File: src/rtl/tm_pkg.sv
`default_nettype none
// ============================================================================
//  Module      : tm_pkg
//  Description : Shared defaults, index widths and helpers for the TM index
//                sequencer and its clause-output packer.
//  Revision    : 1.0 - initial release
// ============================================================================
package tm_pkg;

    // Default array geometry
    localparam int DEF_CLAUSES       = 2000;
    localparam int DEF_LA_CHUNKS     = 49;
    localparam int DEF_CLAUSE_CHUNKS = 63;

    // Index / address widths
    localparam int CLAUSE_ID_W   = 17;
    localparam int LA_CHUNK_W    = 17;
    localparam int CCHUNK_W      = 6;
    localparam int LA_ADDR_W     = 17;
    localparam int CBUF_WORD_W   = 32;
    localparam int CBUF_ADDR_W   = 6;
    localparam int PACK_IDX_W    = 5;

    // Integer ceiling division used for geometry consistency checks
    function automatic int ceil_div(input int num, input int den);
        return (num + den - 1) / den;
    endfunction

endpackage
`default_nettype wire

File: src/rtl/tm_index_sequencer_if.sv
`default_nettype none
// ============================================================================
//  Module      : tm_index_sequencer_if
//  Description : Controller <-> index sequencer bundle: active-low phase
//                strobes in, indices / address / clause-buffer write out.
//  Revision    : 1.0 - initial release
// ============================================================================
interface tm_index_sequencer_if;
    import tm_pkg::*;

    logic                    reset_all;
    logic                    compare_states_ctrl;
    logic                    clause_out_ctrl;
    logic                    class_sum_ctrl;
    logic                    clause_out_bit;
    logic [CLAUSE_ID_W-1:0]  clause_id;
    logic [LA_CHUNK_W-1:0]   la_chunk_id;
    logic [CCHUNK_W-1:0]     clause_chunk_id;
    logic [LA_ADDR_W-1:0]    la_addr;
    logic                    cbuf_wr_en;
    logic [CBUF_ADDR_W-1:0]  cbuf_wr_addr;
    logic [CBUF_WORD_W-1:0]  cbuf_wr_data;
    logic                    scan_done;
    logic                    seq_err;

    // Controller side
    modport master (
        output reset_all, compare_states_ctrl, clause_out_ctrl,
               class_sum_ctrl, clause_out_bit,
        input  clause_id, la_chunk_id, clause_chunk_id, la_addr,
               cbuf_wr_en, cbuf_wr_addr, cbuf_wr_data, scan_done, seq_err
    );

    // Sequencer side
    modport slave (
        input  reset_all, compare_states_ctrl, clause_out_ctrl,
               class_sum_ctrl, clause_out_bit,
        output clause_id, la_chunk_id, clause_chunk_id, la_addr,
               cbuf_wr_en, cbuf_wr_addr, cbuf_wr_data, scan_done, seq_err
    );

endinterface
`default_nettype wire

File: src/rtl/tm_clause_packer.sv
`default_nettype none
// ============================================================================
//  Module      : tm_clause_packer
//  Description : Collects one output bit per committed clause into a 32-bit
//                pack register and emits the completed word to the clause
//                buffer one cycle after the committing edge.
//  Revision    : 1.0 - initial release
// ============================================================================
module tm_clause_packer
    import tm_pkg::*;
(
    input  logic                    clk,
    input  logic                    rst,
    input  logic                    i_commit,
    input  logic                    i_bit,
    input  logic [PACK_IDX_W-1:0]   i_bit_idx,
    input  logic                    i_emit,
    input  logic [CBUF_ADDR_W-1:0]  i_word_addr,
    output logic                    o_wr_en,
    output logic [CBUF_ADDR_W-1:0]  o_wr_addr,
    output logic [CBUF_WORD_W-1:0]  o_wr_data
);

    logic [CBUF_WORD_W-1:0] pack_q, pack_d;
    logic [CBUF_WORD_W-1:0] w_pack_ins;
    logic                   wr_en_q, wr_en_d;
    logic [CBUF_ADDR_W-1:0] wr_addr_q, wr_addr_d;
    logic [CBUF_WORD_W-1:0] wr_data_q, wr_data_d;

    // Insert the bit; on a word-closing commit hand the full word to the
    // write port and start the next word empty so stale bits never leak.
    always_comb begin
        w_pack_ins            = pack_q;
        w_pack_ins[i_bit_idx] = i_bit;
        pack_d                = pack_q;
        wr_en_d               = 1'b0;
        wr_addr_d             = wr_addr_q;
        wr_data_d             = wr_data_q;
        if (i_commit) begin
            if (i_emit) begin
                pack_d    = '0;
                wr_en_d   = 1'b1;
                wr_addr_d = i_word_addr;
                wr_data_d = w_pack_ins;
            end else begin
                pack_d    = w_pack_ins;
            end
        end
    end

    // Pack and write-port registers
    always_ff @(posedge clk) begin
        if (rst) begin
            pack_q    <= '0;
            wr_en_q   <= 1'b0;
            wr_addr_q <= '0;
            wr_data_q <= '0;
        end else begin
            pack_q    <= pack_d;
            wr_en_q   <= wr_en_d;
            wr_addr_q <= wr_addr_d;
            wr_data_q <= wr_data_d;
        end
    end

    assign o_wr_en   = wr_en_q;
    assign o_wr_addr = wr_addr_q;
    assign o_wr_data = wr_data_q;

endmodule
`default_nettype wire

File: src/rtl/tm_index_sequencer.sv
`default_nettype none
// ============================================================================
//  Module      : tm_index_sequencer
//  Description : Iteration index / TA-address generator for the TM
//                controller. Advances on active-low phase strobes, keeps a
//                linear TA address by increment only, and packs clause
//                outputs into clause-buffer words.
//                Optional macro TM_SEQ_CHECK_EN enables the sticky seq_err
//                protocol checker; without it seq_err is tied low.
//  Revision    : 1.0 - initial release
// ============================================================================
module tm_index_sequencer
    import tm_pkg::*;
#(
    parameter int CLAUSES       = DEF_CLAUSES,
    parameter int LA_CHUNKS     = DEF_LA_CHUNKS,
    parameter int CLAUSE_CHUNKS = DEF_CLAUSE_CHUNKS
)(
    input  logic                 clk,
    input  logic                 rst_flag,
    tm_index_sequencer_if.slave  bus
);

    localparam logic [CLAUSE_ID_W-1:0] CLAUSE_LAST = CLAUSE_ID_W'(CLAUSES - 1);
    localparam logic [LA_CHUNK_W-1:0]  LA_LAST     = LA_CHUNK_W'(LA_CHUNKS - 1);
    localparam logic [CCHUNK_W-1:0]    CC_LAST     = CCHUNK_W'(CLAUSE_CHUNKS - 1);

    logic [CLAUSE_ID_W-1:0] clause_id_q, clause_id_d;
    logic [LA_CHUNK_W-1:0]  la_chunk_id_q, la_chunk_id_d;
    logic [CCHUNK_W-1:0]    clause_chunk_id_q, clause_chunk_id_d;
    logic [LA_ADDR_W-1:0]   la_addr_q, la_addr_d;
    logic                   scan_done_q, scan_done_d;

    logic w_rst;
    logic w_commit;
    logic w_la_adv;
    logic w_cs_adv;
    logic w_emit;

    assign w_rst    = rst_flag | bus.reset_all;
    // A commit after the final clause is dropped entirely
    assign w_commit = ~bus.clause_out_ctrl & ~scan_done_q;
    // Clause commit takes priority over LA advance in the same cycle
    assign w_la_adv = ~bus.compare_states_ctrl & bus.clause_out_ctrl;
    assign w_cs_adv = ~bus.class_sum_ctrl;
    // A word closes on its 32nd clause or on the final (possibly partial) one
    assign w_emit   = w_commit &
                      ((clause_id_q[4:0] == 5'd31) || (clause_id_q == CLAUSE_LAST));

    // Next-state for the counters and the linear TA address (saturating)
    always_comb begin
        clause_id_d       = clause_id_q;
        la_chunk_id_d     = la_chunk_id_q;
        clause_chunk_id_d = clause_chunk_id_q;
        la_addr_d         = la_addr_q;
        scan_done_d       = scan_done_q;
        if (w_commit) begin
            if (clause_id_q < CLAUSE_LAST) begin
                // Previous LA chunk was the last one, so +1 stays contiguous
                clause_id_d   = clause_id_q + 1'b1;
                la_chunk_id_d = '0;
                la_addr_d     = la_addr_q + 1'b1;
            end else begin
                scan_done_d   = 1'b1;
            end
        end else if (w_la_adv && (la_chunk_id_q < LA_LAST)) begin
            la_chunk_id_d = la_chunk_id_q + 1'b1;
            la_addr_d     = la_addr_q + 1'b1;
        end
        if (w_cs_adv && (clause_chunk_id_q < CC_LAST)) begin
            clause_chunk_id_d = clause_chunk_id_q + 1'b1;
        end
    end

    // Counter / address registers, cleared by either reset source
    always_ff @(posedge clk) begin
        if (w_rst) begin
            clause_id_q       <= '0;
            la_chunk_id_q     <= '0;
            clause_chunk_id_q <= '0;
            la_addr_q         <= '0;
            scan_done_q       <= 1'b0;
        end else begin
            clause_id_q       <= clause_id_d;
            la_chunk_id_q     <= la_chunk_id_d;
            clause_chunk_id_q <= clause_chunk_id_d;
            la_addr_q         <= la_addr_d;
            scan_done_q       <= scan_done_d;
        end
    end

    tm_clause_packer u_packer (
        .clk         (clk),
        .rst         (w_rst),
        .i_commit    (w_commit),
        .i_bit       (bus.clause_out_bit),
        .i_bit_idx   (clause_id_q[4:0]),
        .i_emit      (w_emit),
        .i_word_addr (clause_id_q[10:5]),
        .o_wr_en     (bus.cbuf_wr_en),
        .o_wr_addr   (bus.cbuf_wr_addr),
        .o_wr_data   (bus.cbuf_wr_data)
    );

`ifdef TM_SEQ_CHECK_EN
    localparam logic CFG_BAD = (CLAUSE_CHUNKS != ceil_div(CLAUSES, CBUF_WORD_W));

    logic seq_err_q, seq_err_d;

    // Sticky protocol-error accumulation
    always_comb begin
        seq_err_d = seq_err_q
                  | CFG_BAD
                  | (w_la_adv && (la_chunk_id_q == LA_LAST))
                  | (~bus.clause_out_ctrl & scan_done_q)
                  | (w_cs_adv && (clause_chunk_id_q == CC_LAST));
    end

    // Error flag register
    always_ff @(posedge clk) begin
        if (w_rst) begin
            seq_err_q <= 1'b0;
        end else begin
            seq_err_q <= seq_err_d;
        end
    end

    assign bus.seq_err = seq_err_q;
`else
    assign bus.seq_err = 1'b0;
`endif

    assign bus.clause_id       = clause_id_q;
    assign bus.la_chunk_id     = la_chunk_id_q;
    assign bus.clause_chunk_id = clause_chunk_id_q;
    assign bus.la_addr         = la_addr_q;
    assign bus.scan_done       = scan_done_q;

endmodule
`default_nettype wire

File: src/flat_wrapper.sv
// flat-port wrapper written by rule: the top's interface ports become plain ports
module tm_index_sequencer_flat import tm_pkg::*;
#(
    parameter int CLAUSES       = DEF_CLAUSES,
    parameter int LA_CHUNKS     = DEF_LA_CHUNKS,
    parameter int CLAUSE_CHUNKS = DEF_CLAUSE_CHUNKS
)
  (clk, rst_flag, bus_reset_all, bus_compare_states_ctrl, bus_clause_out_ctrl, bus_class_sum_ctrl, bus_clause_out_bit, bus_clause_id, bus_la_chunk_id, bus_clause_chunk_id, bus_la_addr, bus_cbuf_wr_en, bus_cbuf_wr_addr, bus_cbuf_wr_data, bus_scan_done, bus_seq_err);
  tm_index_sequencer_if bus_i ();
  input  logic clk;
  input  logic rst_flag;
  input wire logic [$bits(bus_i.reset_all)-1:0] bus_reset_all;
  input wire logic [$bits(bus_i.compare_states_ctrl)-1:0] bus_compare_states_ctrl;
  input wire logic [$bits(bus_i.clause_out_ctrl)-1:0] bus_clause_out_ctrl;
  input wire logic [$bits(bus_i.class_sum_ctrl)-1:0] bus_class_sum_ctrl;
  input wire logic [$bits(bus_i.clause_out_bit)-1:0] bus_clause_out_bit;
  output wire logic [$bits(bus_i.clause_id)-1:0] bus_clause_id;
  output wire logic [$bits(bus_i.la_chunk_id)-1:0] bus_la_chunk_id;
  output wire logic [$bits(bus_i.clause_chunk_id)-1:0] bus_clause_chunk_id;
  output wire logic [$bits(bus_i.la_addr)-1:0] bus_la_addr;
  output wire logic [$bits(bus_i.cbuf_wr_en)-1:0] bus_cbuf_wr_en;
  output wire logic [$bits(bus_i.cbuf_wr_addr)-1:0] bus_cbuf_wr_addr;
  output wire logic [$bits(bus_i.cbuf_wr_data)-1:0] bus_cbuf_wr_data;
  output wire logic [$bits(bus_i.scan_done)-1:0] bus_scan_done;
  output wire logic [$bits(bus_i.seq_err)-1:0] bus_seq_err;
  assign bus_i.reset_all = bus_reset_all;
  assign bus_i.compare_states_ctrl = bus_compare_states_ctrl;
  assign bus_i.clause_out_ctrl = bus_clause_out_ctrl;
  assign bus_i.class_sum_ctrl = bus_class_sum_ctrl;
  assign bus_i.clause_out_bit = bus_clause_out_bit;
  assign bus_clause_id = bus_i.clause_id;
  assign bus_la_chunk_id = bus_i.la_chunk_id;
  assign bus_clause_chunk_id = bus_i.clause_chunk_id;
  assign bus_la_addr = bus_i.la_addr;
  assign bus_cbuf_wr_en = bus_i.cbuf_wr_en;
  assign bus_cbuf_wr_addr = bus_i.cbuf_wr_addr;
  assign bus_cbuf_wr_data = bus_i.cbuf_wr_data;
  assign bus_scan_done = bus_i.scan_done;
  assign bus_seq_err = bus_i.seq_err;
  tm_index_sequencer #(.CLAUSES(CLAUSES), .LA_CHUNKS(LA_CHUNKS), .CLAUSE_CHUNKS(CLAUSE_CHUNKS)) u_core (.clk(clk), .rst_flag(rst_flag), .bus(bus_i));
endmodule
File: config.mk
export PLATFORM = asap7
export DESIGN_NAME = tm_index_sequencer_flat
export DESIGN_NICKNAME = d
export VERILOG_FILES = /design/src/rtl/tm_pkg.sv /design/src/rtl/tm_index_sequencer_if.sv /design/src/rtl/tm_clause_packer.sv /design/src/rtl/tm_index_sequencer.sv /design/src/flat_wrapper.sv
export SDC_FILE = /design/constraint.sdc
export NUM_CORES = 1
export LEC_CHECK = 0
export BUFFER_PORTS_ARGS = -buffer_cell BUFx2_ASAP7_75t_R
export CORE_MARGIN = 2.5
export CORE_UTILIZATION = 50
export CORNER = TC
export DETAILED_ROUTE_END_ITERATION = 12
export HOLD_SLACK_MARGIN = 5.0
export PLACE_DENSITY = 0.73
export SKIP_LAST_GASP = 1
export SLEW_MARGIN = 15
export SYNTH_ARGS = -nofsm -noshare
export SYNTH_HDL_FRONTEND = slang
export SYNTH_SLANG_ARGS = --single-unit
File: constraint.sdc
# times in ps, capacitances in fF
create_clock -name clk -period 610 [get_ports clk]
set_input_delay 61 -clock clk [delete_from_list [all_inputs] [get_ports clk]]
set_output_delay 61 -clock clk [all_outputs]
set_load 1 [all_outputs]
# [Yosys cells after proc, flatten, opt, wreduce, memory -nomap -nowiden]
# Index checks and enable logic that the tools add are counted.
# W data, S select, Z words.
[classes] reduce_logical=10 mux=11 n_eq_ne=3 addsub=4 magnitude_cmp=5 bitwise_logic=10
[ops] operator="$mux W17" n=6
[ops] operator="$add A17 B1 Y17 const B" n=3
[ops] operator="$bwmux W32" n=1
[ops] operator="$mux W32" n=1
[ops] operator="$eq A17 B11 Y1 const B" n=1
[ops] operator="$lt A17 B11 Y1 const B" n=1
[ops] operator="$lt A17 B6 Y1 const B" n=1
[ops] operator="$reduce_and A2 Y1" n=4
[ops] operator="$add A6 B1 Y6 const B" n=1
[ops] operator="$lt A5 B6 Y1 const B" n=1
[ops] operator="$lt A6 B6 Y1 const B" n=1
[ops] operator="$not A1 Y1" n=6
[ops] operator="$demux W1 S5" n=1
[ops] operator="$eq A5 B5 Y1 const B" n=1
[ops] operator="$ge A5 B1 Y1 const B" n=1
[ops] operator="$and A1 B1 Y1" n=3
[ops] operator="$logic_and A1 B1 Y1" n=3
[ops] operator="$mux W1" n=2
[ops] operator="$ne A2 B2 Y1 const B" n=1
[ops] operator="$reduce_bool A2 Y1" n=1
[ops] operator="$reduce_or A2 Y1" n=1
[ops] operator="$logic_or A1 B1 Y1" n=1
[ops] operator="$or A1 B1 Y1" n=1
[word_totals] elab_cells=52 ff_bits=129

# [Depth between registers and ports, before layout]
# Gate-level depths: netlist (run 1).
[logic_depth] depth_word=6 depth_mapped=7

# [By module]
# A second synthesis (run 1) with hierarchy kept.
[unflattened] cells_unflattened=728 hier_area_um2=93.895
[by_module_without_submodules] module="tm_clause_packer" area_each_um2=54.558 seq_area_each_um2=20.704 n_inst=1 cells_each=416
[by_module_without_submodules] module="tm_index_sequencer" area_each_um2=39.337 seq_area_each_um2=16.913 n_inst=1 cells_each=312

# [Worst setup path after synthesis (run 1)]
# No wires, ideal clock.
[synth_timing] path_kind="register to register" startpoint="register u_core.clause_id_q[2], in the netlist u_core.bus.clause_id[2]" endpoint="register u_core.u_packer.wr_addr_q[0], in the netlist u_core.u_packer.o_wr_addr[0]" n_path_buf=3 slack_ps=310.1 arrival_time_ps=279.2 path_stages_with_launch=8 cell_sequence="DFFHQNx1 -> BUFx4f -> OR4x1 -> OR3x1 -> AO21x2 -> BUFx3 -> BUFx4f -> AOI21x1"
[synth_via] elab_chain_len=4 word_cells_on_any_way=5
[synth_rtl] item="start, declared" line_no="tm_index_sequencer.sv:28" text="logic [CLAUSE_ID_W-1:0] clause_id_q, clause_id_d;"
[synth_rtl] item="start signal, assigned" line_no="tm_index_sequencer.sv:84" text="clause_id_q <= clause_id_d;"
[synth_rtl] item="$eq A17 B11 Y1 / $eq A5 B5 Y1 (equally long branches)" line_no="tm_index_sequencer.sv:48" text="((clause_id_q[4:0] == 5'd31) || (clause_id_q == CLAUSE_LAST));"
[synth_rtl] item="$logic_or A1 B1 Y1 *" line_no="tm_index_sequencer.sv:48"
[synth_rtl] item="$and A1 B1 Y1 *" line_no="tm_index_sequencer.sv:47" text="assign w_emit = w_commit &"
[synth_rtl] item="$reduce_and A2 Y1 (no line) *"
[synth_rtl] item="end signal, assigned" line_no="tm_clause_packer.sv:61" text="wr_addr_q <= wr_addr_d;"
[synth_rtl] item="end, declared" line_no="tm_clause_packer.sv:27" text="logic [CBUF_ADDR_W-1:0] wr_addr_q, wr_addr_d;"
# Every way passes the cells marked *; elsewhere a longest branch is shown, timed or not.
# A chain may end at the register's enable or synchronous reset.

# [Worst setup path after layout (run 1)]
[layout_timing] startpoint="register u_core.clause_id_q[0], in the netlist u_core.bus.clause_id[0]" endpoint="register u_core.u_packer.wr_data_q[22], in the netlist u_core.u_packer.o_wr_data[22]"
[layout_via] elab_chain_len=5 word_cells_on_any_way=11
[layout_rtl] item="$lt A5 B6 Y1 (implied by the code) / $ge A5 B1 Y1 (equally long branches)" line_no="tm_clause_packer.sv:34" text="w_pack_ins[i_bit_idx] = i_bit;"
[layout_rtl] item="$logic_and A1 B1 Y1 (implied by the code)" line_no="tm_clause_packer.sv:34"
[layout_rtl] item="$mux W1 (implied by the code)" line_no="tm_clause_packer.sv:34"
[layout_rtl] item="$demux W1 S5" line_no="tm_clause_packer.sv:34"
[layout_rtl] item="$bwmux W32" line_no="tm_clause_packer.sv:34"
[layout_rtl] item="end signal, assigned" line_no="tm_clause_packer.sv:62" text="wr_data_q <= wr_data_d;"
[layout_rtl] item="end, declared" line_no="tm_clause_packer.sv:28" text="logic [CBUF_WORD_W-1:0] wr_data_q, wr_data_d;"
# Parallel ways exist; a longest one is shown, timed or not.

==> flow_summary.json, run 1 <==
{
  "irDropWorstVdd_v": 0.00264,
  "clk_pin_slew_worst_paths_ps": 15,
  "min-delay-start": "bus_class_sum_ctrl",
  "grt_pass1_vias": 6240,
  "cp-end-kind": "flop",
  "path_buf_inv": 1,
  "synth_ff_type": "DFFHQNx1",
  "ys_seq_area_share_pct": 41.4,
  "num_vias": 6649,
  "relSlewSlack_pct": 33.7,
  "yosys_register_bits": 129,
  "place_area_um2": 97.4,
  "synth_area_leaders": "DFFHQNx1, OA211x2, INVx1, NAND2x1, AO21x1",
  "place_congestion": 0.541,
  "rsz0062_at_grt": "false",
  "final_nets": 813,
  "crit_arrival_ps": 497,
  "status": "finished clean",
  "setup_ws_ps": 183,
  "portBuffers": 103,
  "avgSynthCellArea_um2": 0.124,
  "synth.largest_area_cell": "DFFHQNx1",
  "ctsHtreeMaxLevel": 4,
  "path_delay_family": "simple AND/OR/NAND/NOR gates",
  "drc": 0,
  "cts_setup_buffers": 0,
  "r2r_start": "u_core.bus.clause_id[0]",
  "routed_wirelength_mm": 1.97,
  "fin_util_pct": 58.5,
  "drtIter0Drc": 235,
  "whs_path_depth": 4,
  "power_leakage_nw": 102,
  "grt_max_degree": 74,
  "cts_tree": "done",
  "clock_sinks": 129,
  "finalCriticalPeriod_ps": 427,
  "hold_ws_ps": 26.1,
  "crit_required_ps": 680,
  "stdcell_area_um2": 104,
  "hold_viol_final": 0,
  "min_to": "u_core.bus.clause_chunk_id[1]",
  "power_density_nw_per_um2": 5820,
  "hp-class": "in -> reg",
  "async_flop_share_pct": 0,
  "synth.most_common_cell": "DFFHQNx1",
  "syn_nets": 738,
  "maxCapViolations": 0,
  "cp-start-kind": "flop",
  "num_rows": 49,
  "reg2reg_slack_ps": 183,
  "synth_commonest_cells": "DFFHQNx1, INVx1, NAND2x1",
  "rr_worst_depth": 6,
  "crit_chain": "OR4x1 > OR3x1 > AO21x2 > BUFx3 > NAND2x1 > OA211x2",
  "setup_tns_ps": 0,
  "die_y_um": 18.5,
  "critical_path_peak_fanout": 33,
  "critPathSlowestCell": "DFFHQNx1",
  "area_growth_pct": 14.5,
  "core_um2": 178,
  "ys.warnings.count": 1,
  "fin_cells": 917,
  "grt-ovfl-total": 0,
  "dp_cells": 883,
  "track_usage_pct": 6.92,
  "start_util_pct": 51.1,
  "drive_gt1_share_pct": 32.5,
  "firstDrtPassIters": 4,
  "fin_crit_sh_pct": 70.0,
  "viasPerCell": 7.25,
  "slew_violations": 0,
  "wl_per_cell_um": 2.14,
  "cts_max_path_buffers": 2,
  "fillers": 915,
  "netlist_instances": 731,
  "synth_top_area_share_pct": 41.4,
  "crit_type": "reg -> reg",
  "tightest_slew_ps": 212,
  "cts_resized": 0,
  "numCtsBuffers": 17,
  "pre_cts_slack_ps": 185,
  "syn_area_um2": 91.0,
  "grt_pass1_wl_mm": 3.09,
  "ys_types": 34,
  "die-area_um2": 342,
  "diodes": 0,
  "finalSetupViolCount": 0,
  "hold_buffers": 0,
  "cp_slowest_stage_delay_ps": 103,
  "hpwlAfterDp_mm": 1.43,
  "fin_skew_ps": 4.87,
  "r2r-end": "u_core.u_packer.o_wr_data[22]",
  "design.portCount": 105,
  "fp.dieW_um": 18.5,
  "ant_nets": 0,
  "fmax_ghz": 2.34,
  "worstSkewPairLatency_ps": 83,
  "finalPower_mw": 0.606,
  "clock-root-buffer": "BUFx4"
}
==> registers in the layout (all words and copies together) (netlist names) <==
| name | flops |
|---|---|
| u_core.u_packer.o_wr_addr | 6 |
| u_core.bus.scan_done | 1 |
| u_core.bus.la_chunk_id | 17 |
| u_core.u_packer.o_wr_data | 32 |
| u_core.bus.clause_chunk_id | 6 |
| u_core.bus.la_addr | 17 |
| u_core.u_packer.pack_q | 32 |
| u_core.u_packer.o_wr_en | 1 |
| u_core.bus.clause_id | 17 |
==> report_power, final <==
| group | switching [mW] | internal (mW) |
|---|---|---|
| logic | 0.0182 | 0.0125 |
| clock network | 0.107 | 0.211 |
| registers | 0.00254 | 0.255 |
| total | 0.128 | 0.478 |
==> worst max path at each step <==
| stage | startpoint | to | slack [ps] | depth (start not counted) |
|---|---|---|---|---|
| floorplan | u_core.bus.clause_id[2] | u_core.u_packer.o_wr_addr[0] | 310 | 7 |
| global placement | u_core.bus.clause_id[0] | u_core.u_packer.o_wr_data[11] | 195 | 6 |
| detailed placement | u_core.bus.clause_id[0] | u_core.u_packer.o_wr_data[26] | 185 | 6 |
| CTS | u_core.bus.clause_id[0] | u_core.u_packer.o_wr_data[26] | 186 | 6 |
| global route | u_core.bus.clause_id[0] | u_core.u_packer.o_wr_data[10] | 167 | 6 |
| finish | u_core.bus.clause_id[0] | u_core.u_packer.o_wr_data[22] | 183 | 6 |
==> worst reg2reg max path, stage by stage (launching register included) <==
cell and delay [ps]:
DFFHQNx1 103, OR4x1 72, OR3x1 41, AO21x2 79
BUFx3 71, NAND2x1 21, OA211x2 28
==> logic make-up after synthesis <==
group                  after synthesis  synth area share (%)
AO/OA/AOI/OAI                      184                  22.4
XOR/XNOR                             6                  1.09
buffers and inverters              177                  10.7
flip-flops                         129                  41.4
other                                1                0.0481
AND/OR/NAND/NOR                    234                  24.3
==> cells in the final DEF (no fill, tap or decap), drive strengths merged, types with 25 or more instances in the layout <==
master / count
AND3: 33
AO21: 46
BUF: 136
INV: 129
OR3: 25
NAND2: 61
DFFHQN: 129
OA21: 33
AOI21: 28
OA211: 52
==> routing by layer <==
metal / vias up / wire length, um / GRT usage, %
M6: 0 / 3 / 0
M7: - / 0 / 0
M4: 82 / 237 / 4.22
M1: 2656 / - / -
M3: 375 / 985 / 14.3
M2: 3534 / 688 / 13.3
M5: 2 / 52 / 1.73
==> final cells by class <==
cell class | count | area [um^2] | share of cell area (%)
Clock inverter | 6 | 0.525 | 0.504
Multi-Input combinational cell | 424 | 43.5 | 41.8
Inverter | 123 | 5.38 | 5.17
Clock buffer | 26 | 5.96 | 5.73
Timing Repair Buffer | 110 | 8.24 | 7.91
Sequential cell | 129 | 37.6 | 36.1
Tie cell | 1 | 0.0437 | 0.0420
Tap cell | 98 | 2.86 | 2.74
Power figures use the tool's default switching activity.
==> run 2: changes to the inputs <==
clock period = 430 ps   (was 610 ps; I/O delays follow)
==> run 2 against run 1 <==
Critical path depth is 3 lower. Hold slack got worse by 18 ps. Combinational power up 46%. Largest cell class unchanged. Highest routed layer is now M5.
==> flow_summary.json, run 2 (synthesis results as in run 1) <==
{
  "startpoint": "u_core.bus.clause_id[4]",
  "portBuffers": 103,
  "hold_buffers": 0,
  "cts_resized": 0,
  "grt_max_degree": 40,
  "finalSetupViolCount": 0,
  "cp-start-kind": "flop",
  "ctsHtreeMaxLevel": 4,
  "die-area_um2": 342,
  "num_vias": 6600,
  "finalCriticalPeriod_ps": 350,
  "setup_tns_ps": 0,
  "slew_violations": 0,
  "path_buf_inv": 3,
  "wl_per_cell_um": 2.15,
  "grt.busiest_layer": "M3",
  "crit_arrival_ps": 307,
  "cp-end-kind": "output port",
  "cts_max_path_buffers": 2,
  "path_delay_family": "buffers and inverters",
  "power_leakage_nw": 103,
  "cts_setup_buffers": 0,
  "maxCapViolations": 0,
  "r2r_start": "u_core.bus.clause_id[10]",
  "drive_gt1_share_pct": 33.0,
  "layout_common_cells": "DFFHQNx1, INVx1, BUFx2",
  "fin_crit_sh_pct": 81.4,
  "critical_path_peak_fanout": 28,
  "grt-ovfl-total": 0,
  "hold_viol_final": 0,
  "area_growth_pct": 15.1,
  "routed_wirelength_mm": 1.98,
  "min-delay-start": "bus_class_sum_ctrl",
  "die_y_um": 18.5,
  "drtIter0Drc": 260,
  "diodes": 0,
  "power_density_nw_per_um2": 8280,
  "m2_usage_pct": 14.1,
  "drc": 0,
  "hpwlAfterDp_mm": 1.46,
  "crit_type": "reg -> out",
  "viasPerCell": 7.15,
  "final_nets": 819,
  "hp-class": "in -> reg",
  "track_usage_pct": 7.06,
  "firstDrtPassIters": 4,
  "num_rows": 49,
  "place_congestion": 0.549,
  "clock-root-buffer": "BUFx4",
  "tightest_slew_ps": 132,
  "ant_nets": 0,
  "fmax_ghz": 2.86,
  "cts_tree": "done",
  "grt_pass1_vias": 6322,
  "rsz0062_at_grt": "false",
  "critPathSlowestCell": "DFFHQNx1",
  "core_um2": 178,
  "irDropWorstVdd_v": 0.00323,
  "start_util_pct": 51.1,
  "layout_commonest_cell": "DFFHQNx1",
  "grt_pass1_wl_mm": 3.17,
  "relSlewSlack_pct": 58.8,
  "design.portCount": 105,
  "crit_required_ps": 387,
  "fin_util_pct": 58.9,
  "fp.dieW_um": 18.5,
  "clk_pin_slew_worst_paths_ps": 15,
  "status": "finished clean",
  "fin_cells": 923,
  "clock_sinks": 129,
  "dp_cells": 891,
  "worstSkewPairLatency_ps": 84,
  "grt_use_m3_pct": 14.4,
  "numCtsBuffers": 17,
  "globalRoutem4Util_pct": 4.04,
  "fin_skew_ps": 5.64,
  "cp_slowest_stage_delay_ps": 73,
  "crit_chain": "BUFx3 > INVx1 > BUFx2"
}
run 2: cell types whose count changed in the layout (fill, tap and decap cells not counted), sizes merged:
cell  change
BUF       +7
INV       -1
run 2: through the flow:
stage	power, mW	worst slack [ps]	area [um^2]	hold WS, ps
floorplan	0.416	130	91.0	51.4
global placement	0.419	103	98.1	52.9
detailed placement	0.419	97.4	98.1	53.1
CTS	0.871	81.9	105	6.86
global route	0.885	68.3	105	6.92
finish	0.868	80.2	105	8.21
run 2: layer usage:
metal / share of wire [%] / wire length, um
M2: 36 / 703
M3: 50 / 994
M4: 11 / 225
M5: 2.8 / 56
M6: 0 / 0
M7: 0 / 0
run 2: where the power goes:
group	switching [mW]	internal [mW]	leakage, nW
clock network	0.152	0.307	9.92
registers	0.00268	0.361	28.3
logic	0.0267	0.0180	64.6
run 2: final timing paths:
check / end / slack [ps] / depth (start not counted)
min: u_core.bus.clause_chunk_id[1] / 8 / 4
max reg2reg: u_core.u_packer.o_wr_data[22] / 88 / 6
min reg2reg: u_core.u_packer.o_wr_data[0] / 53 / 1
max: bus_clause_id[4] / 80 / 3
run 2: layout make-up:
class,count,area [um^2]
fill,959,73.2
multi-input combinational,424,43.5
sequential,129,37.6
timing repair buffer,116,8.70
clock buffer,27,6.12
inverter,123,5.38
tap,98,2.86
clock inverter,5,0.481
tie,1,0.0437
run 2: worst reg2reg max path, stage by stage, from the launching register on:
cell and delay, ps:
DFFHQNx1 61, OR5x1 63, OR5x1 52, AO21x2 32
BUFx3 41, NAND2x1 47, OA211x2 31
==> run 3: changes to the inputs <==
ABC_AREA = 1   (was not set)
PLACE_DENSITY = 0.75   (was 0.73)
clock period = 280 ps   (was 430 ps; I/O delays follow)
==> run 3 against run 2 <==
The run now ends with setup timing unresolved. First-iteration DRC count is 55% lower. Clock power is 44% higher. Synthesized area is 15% higher. Sequential cell count stayed put. Core utilization is 4.7 points higher. Die area is 11% higher. Critical path depth is 6 higher. Clock-buffer cell count is 1 higher. Clock skew is 0.46 ps lower. Power is 54% higher. Non-clock buffer count is 72 higher. Combinational power grew to 2.5 times the previous value. Critical path type is now reg -> reg. Largest power group unchanged.
==> flow_summary.json, run 3 <==
{
  "finalPower_mw": 1.33,
  "drtIter0Drc": 117,
  "synth.largest_area_cell": "DFFHQNx1",
  "maxCapViolations": 0,
  "layout_commonest_cell": "DFFHQNx1",
  "min_to": "u_core.bus.clause_chunk_id[0]",
  "cp-start-kind": "flop",
  "status": "finished with violations",
  "clock_sinks": 129,
  "die-area_um2": 378,
  "hold_viol_final": 0,
  "place_area_um2": 120,
  "tightest_slew_ps": 102,
  "track_usage_pct": 6.73,
  "num_vias": 7302,
  "setup_ws_ps": -2.48,
  "clk_pin_slew_worst_paths_ps": 15,
  "grt-ovfl-total": 0,
  "fin_skew_ps": 5.18,
  "numCtsBuffers": 17,
  "critPathSlowestCell": "DFFHQNx1",
  "cts_max_path_buffers": 2,
  "switching_share_pct": 22.3,
  "yosys_register_bits": 129,
  "design.portCount": 105,
  "viasPerCell": 6.41,
  "rsz0062_at_grt": "true",
  "firstDrtPassIters": 5,
  "syn_nets": 874,
  "fin_cells": 1139,
  "cp-end-kind": "flop",
  "synth_area_leaders": "DFFHQNx1, NOR2x1, NAND2x1, AOI21x1, OAI21x1",
  "cts_tree": "done",
  "diodes": 0,
  "fin_crit_sh_pct": 101,
  "crit_arrival_ps": 352,
  "ys_types": 24,
  "clock-root-buffer": "BUFx4",
  "setup_tns_ps": -16.6,
  "violations": "setup timing",
  "synth_ff_type": "DFFHQNx1",
  "place_congestion": 0.545,
  "cp_slowest_stage_delay_ps": 68,
  "path_buf_inv": 2,
  "start_util_pct": 51.8,
  "ys.warnings.count": 1,
  "fillers": 1031,
  "reg2reg_slack_ps": -2,
  "final_nets": 1030,
  "relSlewSlack_pct": 68.2,
  "synth_top_area_share_pct": 36.0,
  "path_delay_family": "simple AND/OR/NAND/NOR gates",
  "grt_max_degree": 50,
  "worstSkewPairLatency_ps": 84,
  "ctsHtreeMaxLevel": 4,
  "crit_top_cell": "AOI21x1",
  "wl_per_cell_um": 1.85,
  "whs_path_depth": 5,
  "slew_violations": 0,
  "rr_worst_depth": 9,
  "p_comb_share_pct": 8.5,
  "r2r_start": "u_core.bus.clause_id[1]",
  "drive_gt1_share_pct": 32.3,
  "die_y_um": 19.4,
  "power.share.sequential_pct": 42.0,
  "critical_path_peak_fanout": 6,
  "portBuffers": 103,
  "routed_wirelength_mm": 2.11,
  "hpwlAfterDp_mm": 1.60,
  "synth_commonest_cells": "DFFHQNx1, NOR2x1, INVx1",
  "pre_cts_slack_ps": -3.11,
  "layout_common_cells": "DFFHQNx1, INVx1, NOR2x1",
  "ys_seq_area_share_pct": 36.0,
  "pwr-share-clk_pct": 49.5,
  "netlist_instances": 867,
  "avgSynthCellArea_um2": 0.120,
  "intPower_mw": 1.04,
  "finalCriticalPeriod_ps": 282,
  "crit_type": "reg -> reg",
  "r2r-end": "u_core.u_packer.o_wr_data[31]",
  "num_rows": 52,
  "hp-class": "in -> reg",
  "ant_nets": 0,
  "irDropWorstVdd_v": 0.00438,
  "min-delay-start": "bus_class_sum_ctrl",
  "core_um2": 202,
  "async_flop_share_pct": 0,
  "crit_chain": "NOR3x1 > NAND2x1 > NOR2x1 > AOI21x1 > NOR2x2 > BUFx6f > BUFx3 > AOI21x1 > OA21x2",
  "dp_cells": 1099,
  "grt_pass1_vias": 6791,
  "power_density_nw_per_um2": 10400,
  "finalSetupViolCount": 15,
  "crit_required_ps": 349,
  "syn_area_um2": 104,
  "area_growth_pct": 22.8,
  "power_leakage_nw": 130,
  "fmax_ghz": 3.54,
  "stdcell_area_um2": 128,
  "power_switching_mw": 0.298,
  "fp.dieW_um": 19.4,
  "grt_pass1_wl_mm": 3.35,
  "drc": 0
}
run 3: routing by layer:
metal	part of all wire [%]	wire length, um	global-route usage (%)
M7	0	0	0
M6	0	0	0
M5	2.9	61	1.92
M4	12	245	3.85
M3	46	970	12.8
M2	40	834	14.4
run 3: how the worst max path moves through the flow:
stage / startpoint / slack [ps] / to / cells after the start
floorplan: u_core.bus.clause_id[3] / -42 / u_core.u_packer.pack_q[8] / 10
global placement: u_core.bus.clause_id[4] / 2 / u_core.bus.la_addr[10] / 10
detailed placement: u_core.bus.clause_id[1] / -3 / u_core.u_packer.o_wr_data[3] / 9
CTS: u_core.bus.clause_id[4] / 0.2 / u_core.bus.clause_id[7] / 10
global route: u_core.bus.clause_id[1] / -13 / u_core.u_packer.o_wr_data[31] / 9
finish: u_core.bus.clause_id[1] / -2 / u_core.u_packer.o_wr_data[31] / 9
run 3: power groups by stage:
stage | Combinational (mW) | Clock [mW] | Sequential [mW]
floorplan | 0.0917 | 0 | 0.577
global placement | 0.110 | 0 | 0.578
detailed placement | 0.111 | 0 | 0.578
CTS | 0.112 | 0.666 | 0.561
global route | 0.118 | 0.684 | 0.560
finish | 0.113 | 0.661 | 0.561
run 3: kinds of logic after synthesis:
group                  share of synthesized area (%)
AND/OR/NAND/NOR                                 34.9
buffers and inverters                           9.15
AO/OA/AOI/OAI                                   17.3
flip-flops                                      36.0
XOR/XNOR                                        2.61
other                                         0.0419
run 3: metrics by stage:
step	hold WS (ps)	util, %
after floorplan	51.4	-
after global placement	53.1	59.4
after detailed placement	53.2	59.4
after CTS	10.9	62.6
after global routing	12.6	63.6
final	14.1	63.6
run 3: timing repair:
action,CTS,global route
hold buffers,1,0
endpoints found under the setup margin,31,104
cloned,0,2
setup buffers,3,4
pin swaps,2,27
resized for setup,1,32
endpoints found under the hold margin,1,0
run 3: worst register-to-register path, stage by stage (launching register included):
cell and delay (ps):
DFFHQNx1 68, NOR3x1 29, NAND2x1 21, NOR2x1 21, AOI21x1 24, NOR2x2 21, BUFx6f 26, BUFx3 22
AOI21x1 12, OA21x2 24
run 3: final cells by class:
type | instances | area (um^2) | share of cell area [%]
inverters | 131 | 5.83 | 4.55
flip-flops and latches | 129 | 37.6 | 29.3
tie cells | 1 | 0.0437 | 0.0341
repair buffers | 188 | 16.7 | 13.0
clock buffers | 28 | 5.83 | 4.55
multi-input cells | 555 | 58.9 | 45.9
well taps | 104 | 3.03 | 2.37
clock inverters | 3 | 0.248 | 0.193
